===== src/rtl/dds_serial_loader.sv =====
// dds_serial_loader: assembles a WORD_W-bit word from host chunks and shifts it LSB-first to the DDS pins; define DDS_INIT_SEQ_EN for the power-up init sequence
module dds_serial_loader #(
  parameter int WORD_W = 40,
  parameter int DATA_W = 16,
  parameter int DIV = 2,
  localparam int NCHUNK = (WORD_W + DATA_W - 1) / DATA_W,
  localparam int SEL_W = (NCHUNK > 1) ? $clog2(NCHUNK) : 1
) (
  input  logic              dds_clk,
  input  logic              dds_reset,
  input  logic              dds_clken,
  input  logic              dds_load,
  input  logic [SEL_W-1:0]  dds_sel,
  input  logic [DATA_W-1:0] dds_datain,
  input  logic              dds_start,
  output logic              dds_busy,
  output logic              dds_done,
  output logic              ddswclk,
  output logic              ddsfqud,
  output logic              ddsreset,
  output logic              ddsdata
);
  localparam int BW = $clog2(WORD_W + 1);
  localparam int TW = $clog2(4 * DIV + 1);
`ifdef DDS_INIT_SEQ_EN
  typedef enum logic [3:0] {IDLE, BIT_LO, BIT_HI, FQUD, DONE, INIT_RST, INIT_LO, INIT_HI, INIT_FQ} state_t;
  localparam state_t RST_STATE = INIT_RST;
`else
  typedef enum logic [2:0] {IDLE, BIT_LO, BIT_HI, FQUD, DONE} state_t;
  localparam state_t RST_STATE = IDLE;
`endif
  state_t state_q, state_d;
  logic [TW-1:0] timer_q, timer_d, tick_max;
  logic [BW-1:0] bit_q, bit_d;
  logic [WORD_W-1:0] shift_q, shift_d, shadow_q, shadow_d;
  logic wclk_q, wclk_d, fqud_q, fqud_d, data_q, data_d, busy_q, busy_d, done_q, done_d;
  logic phase_end;
`ifdef DDS_INIT_SEQ_EN
  logic ddsrst_q, ddsrst_d;
  assign tick_max = (state_q == INIT_RST) ? TW'(4 * DIV - 1) : TW'(DIV - 1);
  assign ddsreset = ddsrst_q;
`else
  assign tick_max = TW'(DIV - 1);
  assign ddsreset = 1'b0;
`endif
  assign phase_end = timer_q == tick_max;
  assign dds_busy = busy_q;
  assign dds_done = done_q;
  assign ddswclk = wclk_q;
  assign ddsfqud = fqud_q;
  assign ddsdata = data_q;
  // shadow write: out-of-range selects match no bit, bits past WORD_W-1 are never addressed
  always_comb begin
    shadow_d = shadow_q;
    for (int i = 0; i < WORD_W; i++)
      if (dds_load && int'(dds_sel) == i / DATA_W) shadow_d[i] = dds_datain[i % DATA_W];
  end
  // next state: DONE always exits, everything else moves only on enabled ticks
  always_comb begin
    state_d = state_q;
    timer_d = timer_q;
    bit_d = bit_q;
    shift_d = shift_q;
    if (state_q == DONE) state_d = IDLE;
    else if (dds_clken && state_q == IDLE) begin
      if (dds_start) begin
        state_d = BIT_LO;
        timer_d = '0;
        bit_d = '0;
        shift_d = shadow_d;
      end
    end else if (dds_clken && !phase_end) timer_d = timer_q + 1'b1;
    else if (dds_clken) begin
      timer_d = '0;
      case (state_q)
        BIT_LO: state_d = BIT_HI;
        BIT_HI: begin
          state_d = (bit_q == BW'(WORD_W - 1)) ? FQUD : BIT_LO;
          bit_d = (bit_q == BW'(WORD_W)) ? bit_q : bit_q + 1'b1;
          shift_d = shift_q >> 1;
        end
        FQUD: state_d = DONE;
`ifdef DDS_INIT_SEQ_EN
        INIT_RST: state_d = INIT_LO;
        INIT_LO: state_d = INIT_HI;
        INIT_HI: state_d = INIT_FQ;
        INIT_FQ: state_d = IDLE;
`endif
        default: state_d = IDLE;
      endcase
    end
  end
  // pin and status values decoded from the current state, registered one cycle later
  always_comb begin
    busy_d = state_q != IDLE && state_q != DONE;
    done_d = state_q == DONE;
    data_d = (state_q == BIT_LO) ? shift_q[0] : data_q;
`ifdef DDS_INIT_SEQ_EN
    wclk_d = state_q inside {BIT_HI, INIT_HI};
    fqud_d = state_q inside {FQUD, INIT_FQ};
    ddsrst_d = state_q == INIT_RST;
`else
    wclk_d = state_q == BIT_HI;
    fqud_d = state_q == FQUD;
`endif
  end
  // state, datapath and output registers; reset also clears the shadow
  always_ff @(posedge dds_clk) begin
    if (dds_reset) begin
      state_q <= RST_STATE;
      timer_q <= '0;
      bit_q <= '0;
      shift_q <= '0;
      shadow_q <= '0;
      wclk_q <= 1'b0;
      fqud_q <= 1'b0;
      data_q <= 1'b0;
      done_q <= 1'b0;
`ifdef DDS_INIT_SEQ_EN
      busy_q <= 1'b1;
      ddsrst_q <= 1'b1;
`else
      busy_q <= 1'b0;
`endif
    end else begin
      state_q <= state_d;
      timer_q <= timer_d;
      bit_q <= bit_d;
      shift_q <= shift_d;
      shadow_q <= shadow_d;
      wclk_q <= wclk_d;
      fqud_q <= fqud_d;
      data_q <= data_d;
      done_q <= done_d;
      busy_q <= busy_d;
`ifdef DDS_INIT_SEQ_EN
      ddsrst_q <= ddsrst_d;
`endif
    end
  end
endmodule


===== config.mk =====
export PLATFORM = asap7
export DESIGN_NAME = dds_serial_loader
export DESIGN_NICKNAME = d
export VERILOG_FILES = /design/src/rtl/dds_serial_loader.sv
export SDC_FILE = /design/constraint.sdc
export NUM_CORES = 1
export LEC_CHECK = 0
export BUFFER_PORTS_ARGS = -buffer_cell BUFx2_ASAP7_75t_R
export CAP_MARGIN = 5
export CORE_MARGIN = 1
export CORE_UTILIZATION = 40
export CORNER = WC
export CTS_CLUSTER_SIZE = 8
export DETAILED_ROUTE_END_ITERATION = 10
export GPL_TIMING_DRIVEN = 0
export PLACE_DENSITY_LB_ADDON = 0.1
export SYNTH_ARGS = -nofsm -noshare
export SYNTH_HDL_FRONTEND = slang
export SYNTH_SLANG_ARGS = --single-unit

===== constraint.sdc =====
# times in ps, capacitances in fF
create_clock -name dds_clk -period 515 [get_ports dds_clk]
set_input_delay 77.25 -clock dds_clk [delete_from_list [all_inputs] [get_ports dds_clk]]
set_output_delay 77.25 -clock dds_clk [all_outputs]
set_load 2 [all_outputs]

* After elaboration in Yosys (flattened, before gate mapping)
Cells that the tools add are included.
** Word-level totals
- Memories kept :: 0
- Input port bits :: 23
- Bits in latches :: 0
- Logic and storage cells :: 105
- Memory bits (read-only) :: 0
- Register bits after elaboration :: 98
- Bits in writable memories :: 0
** Cells by class
- Mux-type cells :: 61
- Bitwise logic cells :: 1
- Equal/unequal tests :: 13
- Shift operators :: 0
- Magnitude comparators :: 0
- $mul :: 0
- Divide/modulo/power cells :: 0
- Reductions and logical operators :: 18
- Add/subtract/negate cells :: 2
** Operators with widths (number)
- 40-bit two-way mux :: 5
- 1-bit two-way mux :: 40
- 6-bit two-way mux :: 6
- 4-bit two-way mux :: 4
- 6-bit equality test, second input constant :: 2
- 3-bit two-way mux :: 4
- 3-bit case mux with 3 select lines :: 1
- 6-bit by 1-bit adder with 6-bit output, second input constant :: 1
- 3-bit by 2-bit equality test with 1-bit output, second input constant :: 2
- 1-bit logical AND :: 6
- 2-bit != test, second input constant :: 3
- 3-bit AND reduction :: 2
- 6-bit AND reduction :: 1
- 3-bit nonzero test :: 2
- 5-bit AND reduction :: 1
- 4-bit by 1-bit adder with 4-bit output, second input constant :: 1
- 2-bit equality test, second input constant :: 2
- 4-bit by 1-bit equality test with 1-bit output, second input constant :: 1
- 2-bit nonzero test :: 2
- 3-bit by 1-bit equality test with 1-bit output, second input constant :: 1
- 3-bit equality test, second input constant :: 1
- 3-bit zero test :: 1
- 3-bit != test, second input constant :: 1
- 2-bit zero test :: 1
- 4 further kinds :: 4

* Longest topological paths before layout
Gate-level depths: netlist (run 1).
- Depth in word-level cells :: 6
- Gate-level depth with buffers :: 9
- Gate-level depth less buffers :: 5

* Least setup slack after synthesis (run 1)
Ideal clock, no wire load.
- Path type :: flip-flop to flip-flop
- From :: register timer_q[0]
- To :: register shift_q[29]
- Buffers on the path :: 2
- Arrival time :: 387.8 ps
- Period minus slack after synthesis :: 417.7 ps
- Setup slack :: 97.3 ps
- Library setup time :: 29.9 ps
- Required time :: 485.1 ps
- Cell stages (with the launch flop) :: 8
- Cells stage by stage :: DFFHQNx1 -> INVx1 -> AND4x1 -> AOI21x1 -> OR3x1 -> BUFx6f -> BUFx12f -> OAI22x1
** On the way
- Word-level cells in the longest chain between the ends :: 5
** RTL lines
- start, declared :: line 33 : logic [TW-1:0] timer_q, timer_d, tick_max;
- start signal, assigned :: line 127 : timer_q <= timer_d;
- 4-bit by 1-bit equality test with 1-bit output :: line 46 : assign phase_end = timer_q == tick_max;
- 1-bit zero test :: line 72 : end else if (dds_clken && !phase_end) timer_d = timer_q + 1'b1;
- 1-bit logical AND :: line 72
- 2-bit != test (no line)
- 5-bit AND reduction (no line)
- end signal, assigned :: line 129 : shift_q <= shift_d;
- end, declared :: line 35 : logic [WORD_W-1:0] shift_q, shift_d, shadow_q, shadow_d;
Every way passes these cells.
A chain may end at the register's enable or synchronous reset.

* Final worst setup path (run 1)
- From :: register timer_q[0]
- To :: register shift_q[30]
Same word-level chain as after synthesis.

==> results of run 1 <==
[area by class of cell]
class / count / area, sq um
fillers: 851 / 90.3
multi-input cells: 321 / 32.8
flip-flops and latches: 98 / 28.6
plain buffers: 48 / 4.11
well taps: 94 / 2.74
repair buffers: 25 / 1.82
inverters: 41 / 1.81
clock buffers: 15 / 1.57
clock inverters: 1 / 0.0729
tie cells: 1 / 0.0437
[sequential cells by signal (all words and copies together) (netlist names)]
register and cells:
shadow_q 40, shift_q 40, bit_q 6, timer_q 4, state_q 3, dds_busy 1
dds_done 1, ddsdata 1, ddsfqud 1, ddswclk 1
[power groups by stage]
stage	combinational, mW	sequential, mW	clock, mW
floorplan	0.0501	0.195	0
global placement	0.0592	0.195	0
detailed placement	0.0594	0.195	0
CTS	0.0597	0.188	0.0992
global route	0.0625	0.188	0.105
finish	0.0596	0.188	0.0973
[worst max-delay path, stage by stage (launching register included)]
cell	delay [ps]
DFFHQNx1_ASAP7_75t_R	114
INVx1_ASAP7_75t_R	42
AND4x1_ASAP7_75t_R	79
AOI21x1_ASAP7_75t_R	42
OR3x1_ASAP7_75t_R	69
BUFx6f_ASAP7_75t_R	46
BUFx12f_ASAP7_75t_R	35
OAI22x1_ASAP7_75t_R	22
[through the flow]
stage          power (mW)  hold slack (ps)  cells
2_1_floorplan       0.245             73.3    509
3_3_place_gp        0.254             74.9    628
3_5_place_dp        0.255             75.7    628
4_1_cts             0.346             28.1    644
5_1_grt             0.355             25.5    644
6_report            0.344             30.7    644
[worst paths after layout]
check	startpoint	to	depth (start not counted)
max	timer_q[0]	shift_q[30]	7
min	dds_reset	state_q[2]	3
max reg2reg	timer_q[0]	shift_q[30]	7
min reg2reg	shift_q[28]	shift_q[28]	1
[cells in the final DEF (no fill, tap or decap), types with 2 or more instances in the layout]
cell type             Yosys  layout
OR3x1_ASAP7_75t_R         5       5
OA31x2_ASAP7_75t_R        2       2
DFFHQNx1_ASAP7_75t_R     98      98
OA211x2_ASAP7_75t_R       5       5
AND4x1_ASAP7_75t_R       26      26
AO32x1_ASAP7_75t_R        3       3
BUFx4f_ASAP7_75t_R        0       2
BUFx6f_ASAP7_75t_R        2       2
AOI21x1_ASAP7_75t_R       8       8
AO21x1_ASAP7_75t_R       68      68
AND5x1_ASAP7_75t_R        5       5
BUFx4_ASAP7_75t_R         0       9
OAI22x1_ASAP7_75t_R      40      40
OA21x2_ASAP7_75t_R       24      24
AND2x2_ASAP7_75t_R       44      44
NAND2x1_ASAP7_75t_R       8       8
OR4x1_ASAP7_75t_R        22      22
NOR2x1_ASAP7_75t_R       47      47
AND3x1_ASAP7_75t_R        5       5
INVx1_ASAP7_75t_R        40      40
BUFx3_ASAP7_75t_R         6       6
BUFx2_ASAP7_75t_R        38      66
BUFx12f_ASAP7_75t_R       2       2
OR5x1_ASAP7_75t_R         4       4
[cell families after synthesis]
group	Yosys count
flip-flops	98
buffers and inverters	89
other	1
AND/OR/NAND/NOR	170
AO/OA/AOI/OAI	151
[metal layers]
| layer | vias to the layer above | global-route usage |
|---|---|---|
| M1 | 1853 | - |
| M2 | 2618 | 0.180 |
| M3 | 166 | 0.141 |
| M4 | 32 | 0.0231 |
| M5 | 0 | 0.0204 |
| M6 | 0 | 0 |
| M7 | - | 0 |
==> qor.yml, run 1 <==
min_path_type: "input port to flop"
post_cts_hold_buffer_count: 0
syn_area_per_cell_sq_um: 0.132
cts_inserted_buffers: 9
async_reset_ff_frac: 0
synth-seq-area-share: 0.425
chipWidth_um: 15.0
nets: 568
post_synth_and_or_nand_nor_area_fraction: 0.239
mappedNetlistArea_sq_um: 67.3
final_layout_size_suffix_gt1_frac: 0.304
cts_max_path_buffers: 2
worst-r2r-setup-slack_ps: 37
power_switching_share: 0.263
min_period_over_period: 0.929
detailedPlace.worstSlack_ps: 48.1
power_per_cell_area_mw_per_mm2: 4680
final_cell_area_sq_um: 73.5
cp_data_required_time_ps: 587
post-synth-top-area-fraction: 0.425
setup_viol_count_final: 0
yosys-top-cells-count: "DFFHQNx1_ASAP7_75t_R (98), AO21x1_ASAP7_75t_R (68), NOR2x1_ASAP7_75t_R (47)"
die_area_sq_um: 224
htreeDepth: 3
crit_path_start_kind: "flop"
status: "finished, final reports clean"
yosys-top-cells-area: "DFFHQNx1_ASAP7_75t_R (42%), AO21x1_ASAP7_75t_R (8.8%), OAI22x1_ASAP7_75t_R (8.7%)"
num_vias: 4669
place.port_buffers: 25
area_share_of_fa_ha_maj_cells_after_synthesis: 0
clock_power_share: 0.282
post_drt_wl_per_cell_um: 2.10
netlist-cell-type-count: 29
starting_utilization_of_the_core_area: 0.411
slew_viol_final: 0
internal-power_uw: 253
final_hold_violation_count: 0
place_congestion: 0.561
power.sequential.fraction: 0.544
share_comb_of_total_power: 0.173
tritoncts_num_sinks: 98
fp.dieH_um: 15.0
wl_m2_um: 608
grt.overflow.total: 0
detailed_router_s_first_iteration_violation_count: 103
dpl.hpwl_um: 1000
final.setup.tns_ps: 0
postCtsSetupRepairBufs: 0
postSynthCellCount: 509
postRouteAntennaNets: 0
cts_tree: "built"
net-switching-power_uw: 90.6
syn2layout_area_growth_pct: 9.23
maximum_operating_frequency_ghz: 2.09
max_cap_violations: 0
rows: 47
postLayoutCoreUtil: 0.449
setup_slack_ps: 36.6
synth_flop_cell: "DFFHQNx1_ASAP7_75t_R"
shortest_clock_period_the_worst_path_allows_after_layout_ps: 478
timing.slew.headroom: 0.676
synth.net_count: 532
detailroute.wirelength.m3_um: 635
grt_max_degree: 15
skew_pair_late_insertion_delay_ps: 96
crit_path_kind: "flop to flop"
finClkSkew_ps: 6.02
synth_comb_area_leader: "compound AO/OA/AOI/OAI gates"
antenna-diode-count: 0
io-pin-count: 29
grt_first_pass_wirelength_um: 2130
postCtsResizedCells: 0
synth_seq_cells: 98
cp.arrival_ps: 551
cellLeakagePower_nw: 854
m4_length_um: 75
routed_via_density: 7.25
clock-root-buffer: "BUFx4_ASAP7_75t_R"
first_global_vias: 4179
drt-pass1-iter-count: 2
globalRouteTotalUtil: 0.0747
synth.yosys.warnings: 1
core_sq_um: 164
clk_pin_slew_worst_paths_ps: 40
wirelength_um: 1350
ir_drop_mv: 1.19
tightest_slew_ps: 104
synth_xor_area_frac: 0
synth_compound_gate_area_share: 0.248
detail_route.drc_violations: 0
synth.most_common_cell: "DFFHQNx1_ASAP7_75t_R"
synth.largest_area_cell: "DFFHQNx1_ASAP7_75t_R"
unrepaired_setup_endpoints_after_global_routing: "false"
place_area_sq_um: 71.9
path_max_fanout: 10
route.top_layer_used: "M5"
end_kind: "flop"
No activity file was read; power rests on OpenSTA's default activity.
==> run 2: changes to the inputs <==
--- a/config.mk
+++ b/config.mk
@@ -5,9 +5,9 @@
 export SDC_FILE = /design/constraint.sdc
 export NUM_CORES = 1
 export LEC_CHECK = 0
+export ABC_AREA = 1
 export BUFFER_PORTS_ARGS = -buffer_cell BUFx2_ASAP7_75t_R
 export CAP_MARGIN = 5
-export CORE_MARGIN = 1
 export CORE_UTILIZATION = 40
 export CORNER = WC
 export CTS_CLUSTER_SIZE = 8
==> run 2 against run 1 <==
Critical path depth down 1. Flip-flop and latch count unchanged. Register-to-register slack better by 14 ps. Clock-buffer cell count down 1. Clock power up 47%. Fmax up 3.0%. Power up 24%. First-iteration DRC count down 39%. Critical path type unchanged.
==> qor.yml, run 2 <==
routed_via_density: 6.43  # -11%
detail_route.drc_violations: 0  # unchanged
cts_max_path_buffers: 2  # unchanged
shortest_clock_period_the_worst_path_allows_after_layout_ps: 464  # -14.1 ps
max_cap_violations: 0  # unchanged
starting_utilization_of_the_core_area: 0.407  # -0.00427
async_reset_ff_frac: 0  # unchanged
synth_compound_gate_area_share: 0.294  # +0.0461
hold_start: "dds_datain[10]"
yosys-top-cells-area: "DFFHQNx1_ASAP7_75t_R (40%), AOI21x1_ASAP7_75t_R (14%), NOR2x1_ASAP7_75t_R (11%)"
tightest_slew_ps: 172  # +68.0 ps
clock-root-buffer: "BUFx4_ASAP7_75t_R"
postSynthCellCount: 547  # +7.5%
cts_inserted_buffers: 9  # unchanged
min_path_cells: 3  # unchanged
maximum_operating_frequency_ghz: 2.15  # +3.0%
slowest_delay_ps: 122  # +8 ps
timing.slew.headroom: 0.464  # -0.213
cts_tree: "built"
tritoncts_num_sinks: 98  # unchanged
status: "finished, final reports clean"
area_share_of_fa_ha_maj_cells_after_synthesis: 0  # unchanged
unrepaired_setup_endpoints_after_global_routing: "false"
globalRouteTotalUtil: 0.0723  # -0.00241
crit_path_start_kind: "flop"
synth_xor_area_frac: 0.00223  # +0.00223
netlist-cell-type-count: 26  # -10%
synth-seq-area-share: 0.398  # -0.0264
min_path_type: "input port to flop"
postRouteAntennaNets: 0  # unchanged
crit_path_start: "state_q[2]"
num_vias: 4420  # -5.3%
finClkSkew_ps: 7.95  # +1.92 ps
wirelength_um: 1350  # -0.37%
path_max_fanout: 10  # unchanged
synth_seq_cells: 98  # unchanged
synth.net_count: 570  # +7.1%
detailroute.wirelength.m3_um: 694  # +9.3%
grt_max_degree: 17  # +2
rows: 49  # +4.3%
crit_path_top_delay_cell: "DFFHQNx1_ASAP7_75t_R"
most_repeated_library_cell_on_the_critical_path: "OAI21x1_ASAP7_75t_R"
critical_path.cell_chain: "INVx2 > OAI21x1 > NOR2x1 > OAI21x1 > BUFx3 > OA21x2"
end_kind: "flop"
ir_drop_mv: 1.41  # +18%
postCtsResizedCells: 0  # unchanged
mappedNetlistArea_sq_um: 71.8  # +6.6%
ff2ff_path_depth: 6  # -1
htreeDepth: 3  # unchanged
cp_data_required_time_ps: 592  # +4 ps
chipWidth_um: 15.4  # +2.8%
nets: 607  # +6.9%
top_regs: "shadow_q (40), shift_q (40), bit_q (6)"
final_common_cell: "DFFHQNx1_ASAP7_75t_R"
first_global_vias: 4373  # +4.6%
final_layout_size_suffix_gt1_frac: 0.309  # +0.00536
cp.arrival_ps: 541  # -10 ps
synth_comb_area_leader: "compound AO/OA/AOI/OAI gates"
critPathTopFamily: "compound AO/OA/AOI/OAI gates"
fill_cells: 902  # +6.0%
wl_m2_um: 580  # -4.6%
synth.largest_area_cell: "DFFHQNx1_ASAP7_75t_R"
die_area_sq_um: 237  # +5.7%
place.port_buffers: 26  # +4.0%
m4_length_um: 35  # -53%
drt-pass1-iter-count: 3  # +1
final.setup.tns_ps: 0  # unchanged
syn_area_per_cell_sq_um: 0.131  # -0.78%
place_congestion: 0.538  # -4.2%
post_synth_and_or_nand_nor_area_fraction: 0.242  # +0.00304
synth_flop_cell: "DFFHQNx1_ASAP7_75t_R"
postLayoutCoreUtil: 0.449  # about the same
timing.critical_path.buf_inv: 2  # -1
hold_end: "shadow_q[26]"
detailed_router_s_first_iteration_violation_count: 63  # -39%
timing.rr.start: "state_q[2]"
postCtsSetupRepairBufs: 0  # unchanged
worst-r2r-setup-slack_ps: 51  # +14 ps
setup_viol_count_final: 0  # unchanged
post-synth-top-area-fraction: 0.398  # -0.0264
final_hold_violation_count: 0  # unchanged
clk_pin_slew_worst_paths_ps: 44  # +4 ps
io-pin-count: 29  # unchanged
yosys-top-cells-count: "DFFHQNx1_ASAP7_75t_R (98), NOR2x1_ASAP7_75t_R (90), AOI21x1_ASAP7_75t_R (86)"
post_drt_wl_per_cell_um: 1.96  # -6.6%
reg2reg_to: "shift_q[25]"
synth.yosys.warnings: 1  # unchanged
syn2layout_area_growth_pct: 10.4
place_area_sq_um: 76.5  # +6.5%
crit_path_kind: "flop to flop"
slew_viol_final: 0  # unchanged
post_cts_hold_buffer_count: 0  # unchanged
antenna-diode-count: 0  # unchanged
min_period_over_period: 0.901  # -0.0274
final_cell_mix: "DFFHQNx1_ASAP7_75t_R (98), NOR2x1_ASAP7_75t_R (90), AOI21x1_ASAP7_75t_R (86)"
fp.dieH_um: 15.4  # +2.8%
cellLeakagePower_nw: 1030  # +20%
fin_total_pwr_uw: 426  # +24%
dpl.hpwl_um: 1010  # +1.2%
grt_first_pass_wirelength_um: 2190  # +3.1%
core_sq_um: 176  # +7.7%
skew_pair_late_insertion_delay_ps: 98  # +2 ps
power_per_cell_area_mw_per_mm2: 5380  # +15%
final_cell_area_sq_um: 79.3  # +7.8%
synth.most_common_cell: "DFFHQNx1_ASAP7_75t_R"
grt.overflow.total: 0  # unchanged
-- run 2: cells by family after synthesis --
| group | Yosys count |
|---|---|
| other | 1 |
| xor gates and xnor gates | 1 |
| AOI/OAI and AO/OA | 188 |
| buffers and inverters | 67 |
| DFF | 98 |
| and+or+nand+nor | 192 |
-- run 2: area by class of cell --
cell class / count / area [sq um] / share of cell area
buffer: 38 / 3.22 / 0.0407
tap: 98 / 2.86 / 0.0361
multi-input combinational: 381 / 38.6 / 0.487
clock buffer: 14 / 2.55 / 0.0322
timing repair buffer: 26 / 1.90 / 0.0239
sequential: 98 / 28.6 / 0.361
clock inverter: 2 / 0.175 / 0.00221
inverter: 29 / 1.30 / 0.0164
tie: 1 / 0.0437 / 0.000552
-- run 2: metrics by stage --
stage	hold slack (ps)	worst slack (ps)	cells
final	20.7	50.7	687
after detailed placement	97.0	51.9	671
after floorplan	92.9	99.2	547
after global placement	95.9	53.2	671
after global routing	12.4	21.6	687
after CTS	17.2	44.6	687
-- run 2: routing by layer --
| metal | share of wire | track usage |
|---|---|---|
| M3 | 0.52 | 0.152 |
| M7 | 0 | 0 |
| M2 | 0.43 | 0.159 |
| M4 | 0.026 | 0.0148 |
| M6 | 0 | 0 |
| M5 | 0.027 | 0.0232 |
-- run 2: worst max path at each step --
stage                  endpoint  cells after the start
CTS                 shift_q[25]                      6
floorplan            shift_q[0]                      8
global placement    shift_q[27]                      6
finish              shift_q[25]                      6
global route        shift_q[25]                      6
detailed placement  shift_q[24]                      6
-- run 2: worst register-to-register path: stages, from the launching register on --
cell and delay (ps):
DFFHQNx1_ASAP7_75t_R 122, INVx2_ASAP7_75t_R 34, OAI21x1_ASAP7_75t_R 44, NOR2x1_ASAP7_75t_R 36, OAI21x1_ASAP7_75t_R 89, BUFx3_ASAP7_75t_R 77, OA21x2_ASAP7_75t_R 44
-- run 2: power breakdown --
| part | internal, mW | switching, mW | leakage (nW) | total (mW) |
|---|---|---|---|---|
| registers | 0.193 | 0.00721 | 256 | 0.201 |
| logic | 0.0334 | 0.0484 | 717 | 0.0825 |
| clock network | 0.0811 | 0.0617 | 53.5 | 0.143 |
